### src/rtl/imem_arbiter.sv
// Store/fetch arbiter for the single-ported instruction RAM.
// Stores win by default; a burst limiter lets a waiting fetch through after MAX_ST_BURST stores.
module imem_arbiter #(
    parameter int         ADDR_W       = 12,
    parameter logic [3:0] REGION       = 4'hC,
    parameter int         MAX_ST_BURST = 4
) (
    input  logic              clk,
    input  logic              rst,
    input  logic              if_req,
    input  logic [29:0]       if_addr,
    input  logic              if_flush,
    output logic              if_gnt,
    output logic              if_rvalid,
    output logic [31:0]       if_rdata,
    input  logic              st_req,
    input  logic [29:0]       st_addr,
    input  logic [31:0]       st_wdata,
    input  logic [3:0]        st_be,
    output logic              st_gnt,
    output logic              st_err,
    output logic              mem_en,
    output logic [3:0]        mem_we,
    output logic [ADDR_W-1:0] mem_addr,
    output logic [31:0]       mem_wdata,
    input  logic [31:0]       mem_rdata
);
    localparam logic [3:0] MAX_RUN = 4'(MAX_ST_BURST);

    logic              r_pend;
    logic              r_st_err;
    logic [3:0]        r_run;
    logic [ADDR_W-1:0] r_addr;
    logic [31:0]       r_wdata;

    logic w_st_inreg;
    logic w_st_win;
    logic w_if_win;
    logic w_st_wr;
    logic w_unused_bits;

    // Grants are gated by reset so nothing reaches the RAM while rst is low.
    always_comb begin
        w_st_inreg = (st_addr[29:26] == REGION);
        w_st_win   = rst & st_req & (~if_req | (r_run != MAX_RUN));
        w_if_win   = rst & if_req & ~w_st_win;
        w_st_wr    = w_st_win & w_st_inreg;
    end

    assign w_unused_bits = ^{if_addr, st_addr};

    always_comb begin
        st_gnt    = w_st_win;
        if_gnt    = w_if_win;
        mem_en    = w_st_wr | w_if_win;
        mem_we    = w_st_wr ? st_be : 4'b0000;
        mem_addr  = r_addr;
        mem_wdata = r_wdata;
        if (w_st_wr) begin
            mem_addr  = st_addr[ADDR_W-1:0];
            mem_wdata = st_wdata;
        end else if (w_if_win) begin
            mem_addr  = if_addr[ADDR_W-1:0];
        end
        if_rvalid = r_pend & ~if_flush;
        if_rdata  = mem_rdata;
        st_err    = r_st_err;
    end

    always_ff @(posedge clk or negedge rst) begin
        if (!rst) begin
            r_pend   <= 1'b0;
            r_st_err <= 1'b0;
            r_run    <= 4'd0;
            r_addr   <= '0;
            r_wdata  <= '0;
        end else begin
            r_pend   <= w_if_win;
            r_st_err <= w_st_win & ~w_st_inreg;
            r_addr   <= mem_addr;
            r_wdata  <= mem_wdata;
            // run only counts stores that overtook a waiting fetch
            if (!if_req || w_if_win)
                r_run <= 4'd0;
            else if (w_st_win && (r_run != MAX_RUN))
                r_run <= r_run + 4'd1;
        end
    end
endmodule

### config.mk
export PLATFORM = ihp-sg13g2
export DESIGN_NAME = imem_arbiter
export DESIGN_NICKNAME = d
export VERILOG_FILES = /design/src/rtl/imem_arbiter.sv
export SDC_FILE = /design/constraint.sdc
export NUM_CORES = 1
export LEC_CHECK = 0
export BUFFER_PORTS_ARGS = -buffer_cell sg13g2_buf_2
export CORE_MARGIN = 20
export CORE_UTILIZATION = 35
export CTS_BUF_LIST = sg13g2_buf_8
export DETAILED_ROUTE_END_ITERATION = 6
export PLACE_DENSITY = 0.7
export SYNTH_ARGS = -nofsm -noshare
export SYNTH_HDL_FRONTEND = slang
export SYNTH_SLANG_ARGS = --single-unit
### constraint.sdc
create_clock -name clk -period 2.95 [get_ports clk]
set_input_delay 0.59 -clock clk [delete_from_list [all_inputs] [get_ports clk]]
set_output_delay 0.59 -clock clk [all_outputs]
set_load 0.02 [all_outputs]
==> flow_summary_export.csv, run 1 <==
group,metric,value,unit
clocking,cts_buf_count,9,
setup_path,crit_path_top_delay_cell,"sg13g2_buf_1",
clocking,worst_skew_pair.late_latency,0.17,ns
sta,slew_headroom,90.8,%
final_layout,multi_input_comb_area,0.00134,sq mm
power,swShare,19.4,%
clocking,cts_h_tree_lvls,3,
final_layout,cell_area_after_layout,0.00532,sq mm
global_route,grt_max_degree,9,
floorplan,row_count,28,
setup_path,r2r_cells,7,
drt,detail_route.wl_per_cell,30.4,um
setup_path,timing.critical_path.max_delay_family,"buffers and inverters",
job,max_cap_viol_count,0,
floorplan,floorplan_die_area,0.0228,sq mm
setup_path,setup.worst_path.end_class,"output pin",
sta,grt_setup_unrepaired,"false",
global_route,first_global_vias,1846,
setup_path,arrival,1.89,ns
place,placed_cells_incl_taps,291,
final_layout,finish.cell_count_without_fillers,306,
status,status,"completed",
power,totalPowerFinal,1810,uW
sta,skew,0.00349,ns
synth,synth_nets,324,
setup_path,critPathMaxStageDelay,0.23,ns
setup_path,critical_path_cell_count,9,
power,p_int,1460,uW
worst_hold_path,hold-path-cell-count,1,
synth,yosys_warnings,1,
synth,synth_cell_type_count,22,
global_route,wire_length_of_the_first_global_routing_pass,13300,um
power,power.clock.fraction,21.8,%
place,gp_routability_congestion,0.608,
floorplan,core_area,0.0117,sq mm
synth,synth_top_area_share,56.7,%
setup_path,critical-path-top-cell-by-count,"sg13g2_buf_2",
sta,min_period,2.48,ns
sta,fmax,404,MHz
place,io_buf_count,121,
final_layout,post_route_cells_drive_above_1_share,44.1,%
floorplan,taps,0,
drt,drt-pass1-iter-count,4,
power,pwr-share-comb,17.9,%
sta,finalHoldViolCount,0,
setup_path,critPathRequiredTime,2.36,ns
drt,postRouteWirelength,9300,um
power,portion_of_total_power_attributed_to_sequential_cells,60.3,%
sta,worst_slew_pin_slew,0.231,ns
floorplan,pin_count,218,
sta,finalSetupViolations,0,
clocking,cts_tree,"done",
drt,postRouteAntennaNets,0,
final_layout,area.growth.synth_to_final,23.3,%
synth,synth.area.top_cells,"sg13g2_dfrbpq_1 57%, sg13g2_mux2_1 24%, sg13g2_buf_1 5.4%",
floorplan,die_x,151,um
final_layout,n_fill_cell,701,
synth,synth.largest_area_cell,"sg13g2_dfrbpq_1",
clocking,cts_buffer_depth,2,
power,worst_ir_drop_vdd,3.58,mV
global_route,grt_antenna_before_repair,0,
final_layout,register_area,0.00245,sq mm
clocking,cts_num_sinks,50,
place,placedInstanceArea,0.00508,sq mm
clocking,cts_hold_repair.buffers,0,
global_route,grt_overflow,0,
sta,final.period_utilization,84.0,%
drt,vias_per_cell,5.47,
place,post-dp-hpwl,7790,um
drt,drt_iter0_markers,65,
synth,synth_seq_area_share,56.7,%
clocking,clk_pin_slew,0.03,ns
drt,vias_after_detailed_routing,1673,
clocking,buffer_type_at_the_clock_tree_root,"sg13g2_buf_8",
final_layout,final_nets,435,
setup_path,critical_path_cell_list,"buf_2 > inv_2 > or4_1 > and2_2 > nand3_1 > buf_2 > buf_1 > mux2_1 > buf_2",
worst_hold_path,hold_class,"flop to flop",
synth,avgSynthCellArea,22.6,sq um
setup_path,critical_path_buf_inv_count,5,
drt,route.detailed.drc,0,
power,power-per-cell-area,340,mW/mm^2
sta,setup_tns,0,ns
power,leakage,0.436,uW
global_route,grt.total_usage,5.56,%
setup_path,cp_max_fo,8,
clocking,number_of_resized_instances_in_the_post_cts_repair_step,0,
sta,slew_violations,0,
floorplan,initial_utilization,36.8,%
synth,netlist_area,0.00432,sq mm
clocking,cts_post_setup_buffers_inserted,0,
final_layout,antenna_cells_inserted,0,
synth,number_of_synthesized_register_bits,50,
power,power.net_switching,350,uW
setup_path,startpoint_type,"input port",
setup_path,timing_worst_setup_path_type,"input port to output pin",
sta,drv_fanout,0,
floorplan,die_height,151,um
synth,postSynthCellCount,191,
[metrics by stage]
| step | util (%) | setup slack [ns] | hold slack (ns) |
|---|---|---|---|
| detailed placement | 43.3 | 0.418 | 0.312 |
| CTS | 45.4 | 0.421 | 0.320 |
| global placement | 43.3 | 0.440 | 0.311 |
| finish | 45.4 | 0.473 | 0.318 |
| floorplan | - | 0.936 | 0.313 |
| global route | 45.4 | 0.319 | 0.329 |
[metal layers]
metal   vias up  wire [um]  global-route usage (%)  part of all wire (%)
Metal1      887          -                       -                     -
Metal2      751       4290                    12.1                    46
Metal3       35       4920                    10.1                    53
Metal4        0         93                   0.184                   1.0
Metal5        -          0                       0                     0
[power groups by stage]
stage / sequential (uW) / combinational [uW] / clock, uW
2_1_floorplan: 1090 / 203 / 0
3_3_place_gp: 1100 / 324 / 0
3_5_place_dp: 1100 / 330 / 0
4_1_cts: 1090 / 331 / 405
5_1_grt: 1100 / 350 / 426
6_report: 1090 / 324 / 394
[area by class of cell]
class | count | share of cell area [%]
inverters | 9 | 0.954
multi-input cells | 92 | 25.2
flip-flops and latches | 50 | 46.0
clock buffers | 9 | 3.99
repair buffers | 140 | 23.3
clock inverters | 6 | 0.613
[worst paths after layout]
path | startpoint | to | slack [ns]
max | if_req | mem_wdata[25] | 0.47
min | r_wdata[16] | r_wdata[16] | 0.32
max reg2reg | r_run[3] | r_wdata[25] | 1.46
min reg2reg | r_wdata[16] | r_wdata[16] | 0.32
max in group asynchronous | rst | r_wdata[21] | 1.33
min in group asynchronous | rst | r_run[3] | 0.65
[cell usage in the layout (no fill, tap or decap), types with 2 or more instances in the layout]
master	count
sg13g2_o21ai_1	4
sg13g2_mux2_1	56
sg13g2_buf_1	17
sg13g2_nor2_1	8
sg13g2_nor3_1	2
sg13g2_nand3_1	2
sg13g2_buf_2	123
sg13g2_inv_1	14
sg13g2_nand2b_1	2
sg13g2_a22oi_1	3
sg13g2_nand2_1	8
sg13g2_buf_8	9
sg13g2_dfrbpq_1	50
[state kept, by name, indices dropped and copies added, names as in the netlist]
register,count
r_addr,12
r_pend,1
r_run,4
r_wdata,32
st_err,1
[cells by family after synthesis]
| logic type | after synthesis | synth area share (%) |
|---|---|---|
| multiplexers | 56 | 23.5 |
| flip-flops | 50 | 56.7 |
| buffers and inverters | 49 | 12.2 |
| AND/OR/NAND/NOR | 27 | 5.38 |
| AO/OA/AOI/OAI | 9 | 2.10 |
[cells in the mapped netlist (all sizes together)]
cell type and count:
nand2b 3, a22oi 3, mux2 56, inv 9, a21oi 1, nand2 8
dfrbpq 50, or4 1, o21ai 4, nand3 2, nand3b 1, nor2 8
nor3 2, buf 40, and2 1, nor2b 1, a21o 1
[worst register-to-register path, delay by kind of cell (launching register included)]
kind | cells | stage delay (ns)
mux | 1 | 0.23
buf+inv | 2 | 0.40
flops | 1 | 0.19
simple gates | 4 | 0.54
Power figures use the tool's default switching activity.
==> inputs of run 2 (changes only) <==
==> constraint.sdc (replaced) <==
create_clock -name clk -period 2.3 [get_ports clk]
set_input_delay 0.46 -clock clk [delete_from_list [all_inputs] [get_ports clk]]
set_output_delay 0.46 -clock clk [all_outputs]
set_load 0.02 [all_outputs]
==> run 2 against run 1 <==
  * Routed wire length is 0.53% lower
  * Combinational power is 28% higher
  * Critical path depth stayed put
  * Sequential power is 28% higher
  * Die area stayed put
  * Clock skew is 0.0012 ns lower
  * Total power is 28% higher
  * Critical path type unchanged
==> flow_summary_export.csv, run 2 (synthesis gave the netlist of run 1 again) <==
group,metric,value,unit
global_route,first_global_vias,1904,
sta,min_period,2.14,ns
clocking,cts_tree,"done",
floorplan,row_count,28,
place,gp_routability_congestion,0.612,
floorplan,taps,0,
final_layout,largest_register_ffs,32,
setup_path,timing.critical_path.max_delay_family,"buffers and inverters",
setup_path,critPathMaxStageDelay,0.29,ns
setup_path,critical_path_cell_count,9,
sta,drv_fanout,0,
drt,drt-pass1-iter-count,3,
drt,detail_route.wl_per_cell,30.0,um
place,placed_cells_incl_taps,293,
final_layout,largest_register,"r_wdata",
final_layout,layout.cells.most_common,"sg13g2_buf_2",
global_route,wire_length_of_the_first_global_routing_pass,13200,um
sta,grt_setup_unrepaired,"false",
sta,setup_tns,0,ns
clocking,cts_hold_repair.buffers,0,
setup_path,crit_end,"mem_we[1]",
floorplan,floorplan_die_area,0.0228,sq mm
sta,slew_headroom,86.9,%
global_route,grt_overflow,0,
final_layout,post_route_cells_drive_above_1_share,44.8,%
sta,worst_slew_pin_slew,0.329,ns
power,power-per-cell-area,431,mW/mm^2
sta,skew,0.00228,ns
floorplan,pin_count,218,
status,status,"completed",
global_route,grt_max_degree,9,
floorplan,initial_utilization,36.8,%
sta,finalHoldViolCount,0,
drt,drt_iter0_markers,80,
final_layout,n_fill_cell,691,
setup_path,setup.worst_path.end_class,"output pin",
setup_path,startpoint_type,"input port",
final_layout,area.growth.synth_to_final,24.7,%
floorplan,die_x,151,um
power,totalPowerFinal,2320,uW
final_layout,reg_top3,"r_wdata (32), r_addr (12), r_run (4)",
job,max_cap_viol_count,0,
final_layout,mostFrequentLayoutCells,"122 x sg13g2_buf_2, 56 x sg13g2_mux2_1, 50 x sg13g2_dfrbpq_1",
clocking,cts_post_setup_buffers_inserted,0,
floorplan,die_height,151,um
clocking,cts_h_tree_lvls,3,
setup_path,r2r_cells,6,
setup_path,crit-reg2reg-launch,"r_run[0]",
sta,finalSetupViolations,0,
sta,fmax,468,MHz
worst_hold_path,hold_class,"flop to flop",
place,post-dp-hpwl,7810,um
place,io_buf_count,121,
setup_path,critical_path_cell_list,"buf_2 > inv_2 > or4_1 > and2_2 > nand3_1 > buf_1 > buf_1 > nor2_1 > buf_2",
clocking,cts_num_sinks,50,
drt,vias_per_cell,5.28,
clocking,worst_skew_pair.late_latency,0.17,ns
power,worst_ir_drop_vdd,4.60,mV
setup_path,timing_worst_setup_path_type,"input port to output pin",
global_route,grt_antenna_before_repair,0,
setup_path,arrival,1.68,ns
setup_path,crit-reg2reg-capture,"r_wdata[5]",
setup_path,critPathRequiredTime,1.84,ns
final_layout,antenna_cells_inserted,0,
drt,vias_after_detailed_routing,1627,
floorplan,core_area,0.0117,sq mm
clocking,cts_buf_count,9,
final_layout,finish.cell_count_without_fillers,308,
drt,route.detailed.drc,0,
power,leakage,0.435,uW
final_layout,final_nets,437,
sta,final.period_utilization,93.0,%
drt,postRouteAntennaNets,0,
setup_path,cp_max_fo,8,
clocking,clk_pin_slew,0.03,ns
setup_path,critical_path_buf_inv_count,5,
setup_path,reg2reg_slack,0.93,ns
global_route,grt.total_usage,5.51,%
clocking,number_of_resized_instances_in_the_post_cts_repair_step,0,
setup_path,crit_path_top_delay_cell,"sg13g2_nand3_1",
sta,slew_violations,0,
setup_path,timing.critical_path.from,"if_req",
clocking,buffer_type_at_the_clock_tree_root,"sg13g2_buf_8",
clocking,cts_buffer_depth,2,
drt,postRouteWirelength,9250,um
[run 2: changes by cell type in the layout (fill, tap and decap cells not counted)]
| cell | previous run | this run |
|---|---|---|
| sg13g2_buf_2 | 123 | 122 |
| sg13g2_buf_4 | 0 | 2 |
| sg13g2_buf_8 | 9 | 11 |
| sg13g2_buf_1 | 17 | 16 |
[run 2: metrics by stage]
stage | util (%) | cell area, sq um | worst slack (ns) | hold WS, ns
final | 45.9 | 5380 | 0.161 | 0.319
after floorplan | - | 4320 | 0.546 | 0.313
after detailed placement | 43.8 | 5140 | 0.153 | 0.312
after global placement | 43.8 | 5140 | 0.169 | 0.310
after global routing | 45.9 | 5380 | 0.0514 | 0.336
after CTS | 45.9 | 5380 | 0.151 | 0.321
[run 2: worst min path at each step]
stage	from	end	slack, ns	cells after the start
floorplan	r_run[3]	r_run[3]	0.31	2
global placement	r_wdata[31]	r_wdata[31]	0.31	1
detailed placement	r_wdata[23]	r_wdata[23]	0.31	1
CTS	r_wdata[29]	r_wdata[29]	0.32	1
global route	r_wdata[2]	r_wdata[2]	0.34	1
finish	r_wdata[31]	r_wdata[31]	0.32	1
[run 2: layout make-up]
class                   count  area, sq um  area share, %
flip-flops and latches     50         2450           45.5
multi-input cells          92         1340           24.9
repair buffers            142         1300           24.1
clock buffers               9          212           3.94
inverters                   9         50.8          0.944
clock inverters             6         32.7          0.607
[run 2: worst reg2reg max path: stages (launching register included)]
cell and delay [ns]:
sg13g2_dfrbpq_1 0.25, sg13g2_or4_1 0.14, sg13g2_and2_2 0.12, sg13g2_nand3_1 0.29, sg13g2_buf_8 0.18, sg13g2_buf_4 0.11
sg13g2_mux2_1 0.15
[run 2: per-layer routing]
layer / vias to the layer above / global-route usage, % / wire length (um)
Metal1: 882 / - / -
Metal5: - / 0 / 0
Metal4: 0 / 0.184 / 76
Metal3: 26 / 10.2 / 4880
Metal2: 719 / 11.7 / 4300
[run 2: power breakdown]
part           switching (uW)  internal (uW)
registers                26.4           1370
logic                     211            204
clock network             210            296
==> inputs of run 3 (changes only) <==
--- a/config.mk
+++ b/config.mk
@@ -9,7 +9,9 @@
 export CORE_MARGIN = 20
 export CORE_UTILIZATION = 35
 export CTS_BUF_LIST = sg13g2_buf_8
+export CTS_CLUSTER_DIAMETER = 120
 export DETAILED_ROUTE_END_ITERATION = 6
+export GPL_TIMING_DRIVEN = 0
 export PLACE_DENSITY = 0.7
 export SYNTH_ARGS = -nofsm -noshare
 export SYNTH_HDL_FRONTEND = slang
==> run 3 against run 2 <==
  * Sequential share of layout area fell by 5.1 points
  * Die area did not move
  * Worst hold slack got worse by 0.0014 ns
  * Critical path type unchanged
  * Combinational power rose by 14%
  * Clock skew fell by 0.00057 ns
==> flow_summary_export.csv, run 3 (synthesis gave the netlist of run 1 again) <==
group,metric,value,unit
floorplan,core_area,0.0117,sq mm
final_layout,reg_top3,"r_wdata (32), r_addr (12), r_run (4)",
sta,min_period,2.19,ns
clocking,worst_skew_pair.late_latency,0.17,ns
sta,slew_headroom,90.7,%
global_route,grt_max_degree,9,
sta,final_ws_setup,0.106,ns
status,status,"completed",
power,power.clock.fraction,21.3,%
drt,dr_wl_metal4,5,um
place,detailedPlace.worstSlack,-0.158,ns
final_layout,finish.cell_count_without_fillers,373,
final_layout,post_route_cells_drive_above_1_share,47.5,%
final_layout,largest_register,"r_wdata",
final_layout,cell_area_after_layout,0.00607,sq mm
global_route,grt.total_usage,6.52,%
final_layout,antenna_cells_inserted,0,
drt,detailroute.wirelength.metal3,5890,um
power,swShare,20.2,%
floorplan,taps,0,
place,placedInstanceArea,0.00581,sq mm
sta,finalSetupViolations,0,
power,power.net_switching,480,uW
sta,skew,0.00170,ns
final_layout,layout.cells.most_common,"sg13g2_buf_2",
drt,vias_after_detailed_routing,1834,
sta,fin_hold_ws,0.317,ns
power,p_int,1900,uW
sta,slew_violations,0,
setup_path,startpoint_type,"input port",
floorplan,floorplan_die_area,0.0228,sq mm
power,leakage,0.404,uW
job,max_cap_viol_count,0,
power,worst_ir_drop_vdd,6.06,mV
drt,drt_iter0_markers,46,
drt,postRouteWirelength,11100,um
sta,grt_setup_unrepaired,"false",
sta,fmax,456,MHz
setup_path,cp_max_fo,8,
setup_path,setup.worst_path.end_class,"output pin",
floorplan,initial_utilization,36.8,%
final_layout,final_util,51.7,%
clocking,buffer_type_at_the_clock_tree_root,"sg13g2_buf_8",
sta,worst_slew_pin_slew,0.232,ns
power,portion_of_total_power_attributed_to_sequential_cells,58.8,%
sta,final.period_utilization,95.4,%
global_route,grt_antenna_before_repair,0,
setup_path,arrival,1.73,ns
clocking,cts_num_sinks,50,
drt,postRouteAntennaNets,0,
place,gp_routability_congestion,0.644,
floorplan,pin_count,218,
clocking,cts_buf_count,9,
global_route,first_global_vias,2118,
setup_path,critPathRequiredTime,1.84,ns
global_route,wire_length_of_the_first_global_routing_pass,15700,um
place,post-dp-hpwl,9690,um
worst_hold_path,hold_class,"flop to flop",
drt,drt-pass1-iter-count,4,
sta,finalHoldViolCount,0,
final_layout,n_fill_cell,642,
drt,route.detailed.drc,0,
clocking,cts_hold_repair.buffers,0,
place,placed_cells_incl_taps,359,
power,pwr-share-comb,19.9,%
sta,drv_fanout,0,
setup_path,timing_worst_setup_path_type,"input port to output pin",
final_layout,area.growth.synth_to_final,40.6,%
drt,detail_route.wl_per_cell,29.8,um
clocking,cts_buffer_depth,2,
final_layout,largest_register_ffs,32,
final_layout,final_nets,502,
clocking,cts_tree,"done",
drt,wl_metal2,5240,um
floorplan,die_x,151,um
floorplan,row_count,28,
drt,vias_per_cell,4.92,
floorplan,die_height,151,um
clocking,clk_pin_slew,0.03,ns
global_route,grt_overflow,0,
place,io_buf_count,153,
clocking,cts_h_tree_lvls,3,
final_layout,mostFrequentLayoutCells,"155 x sg13g2_buf_2, 56 x sg13g2_mux2_1, 50 x sg13g2_dfrbpq_1",
power,power-per-cell-area,392,mW/mm^2
-- run 3: worst max-delay path: stages --
cell	delay (ns)
sg13g2_buf_2	0.06
sg13g2_inv_2	0.04
sg13g2_or4_1	0.22
sg13g2_and2_2	0.11
sg13g2_nand3_1	0.07
sg13g2_buf_8	0.10
sg13g2_buf_16	0.07
sg13g2_buf_4	0.12
sg13g2_buf_16	0.09
sg13g2_buf_4	0.10
sg13g2_mux2_1	0.17
sg13g2_buf_2	0.11
-- run 3: what timing repair did --
| action | in CTS | in global routing |
|---|---|---|
| gates cloned | 0 | 0 |
| setup endpoints to repair | 12 | 7 |
| setup buffers | 0 | 0 |
| resized for setup | 3 | 3 |
-- run 3: stage by stage --
step,TNS [ns],power (uW)
after floorplan,0,1660
after global placement,-0.259,1880
after detailed placement,-0.757,1890
after CTS,0,2400
after global routing,0,2460
final,0,2380
-- run 3: layout make-up --
| cell class | count | area (sq um) | share of cell area [%] |
|---|---|---|---|
| Clock inverter | 6 | 32.7 | 0.538 |
| Inverter | 9 | 50.8 | 0.837 |
| Multi-Input combinational cell | 92 | 1340 | 22.1 |
| Timing Repair Buffer | 167 | 1510 | 24.8 |
| Buffer | 40 | 477 | 7.86 |
| Sequential cell | 50 | 2450 | 40.4 |
| Clock buffer | 9 | 212 | 3.50 |
-- run 3: path summary, 6_finish.rpt --
path | from | end | slack [ns] | depth (start not counted)
min in group asynchronous | rst | r_run[3] | 0.54 | 1
max in group asynchronous | rst | r_wdata[8] | 1.25 | 3
max reg2reg | r_run[3] | r_addr[10] | 0.86 | 10
max | if_req | mem_addr[10] | 0.11 | 12
min reg2reg | r_wdata[18] | r_wdata[18] | 0.32 | 1
min | r_wdata[18] | r_wdata[18] | 0.32 | 1
-- run 3: power by group through the flow --
| stage | sequential, uW | clock [uW] | combinational (uW) |
|---|---|---|---|
| 6_report | 1400 | 507 | 473 |
| 5_1_grt | 1410 | 549 | 508 |
| 4_1_cts | 1400 | 517 | 481 |
| 3_5_place_dp | 1410 | 0 | 481 |
| 3_3_place_gp | 1410 | 0 | 469 |
| 2_1_floorplan | 1400 | 0 | 261 |
-- run 3: layer usage --
metal / global-route usage [%] / vias up / part of all wire (%)
Metal3: 12.2 / 4 / 53
Metal1: - / 1015 / -
Metal5: 0 / - / 0
Metal4: 0 / 0 / 0.045
Metal2: 14.0 / 815 / 47
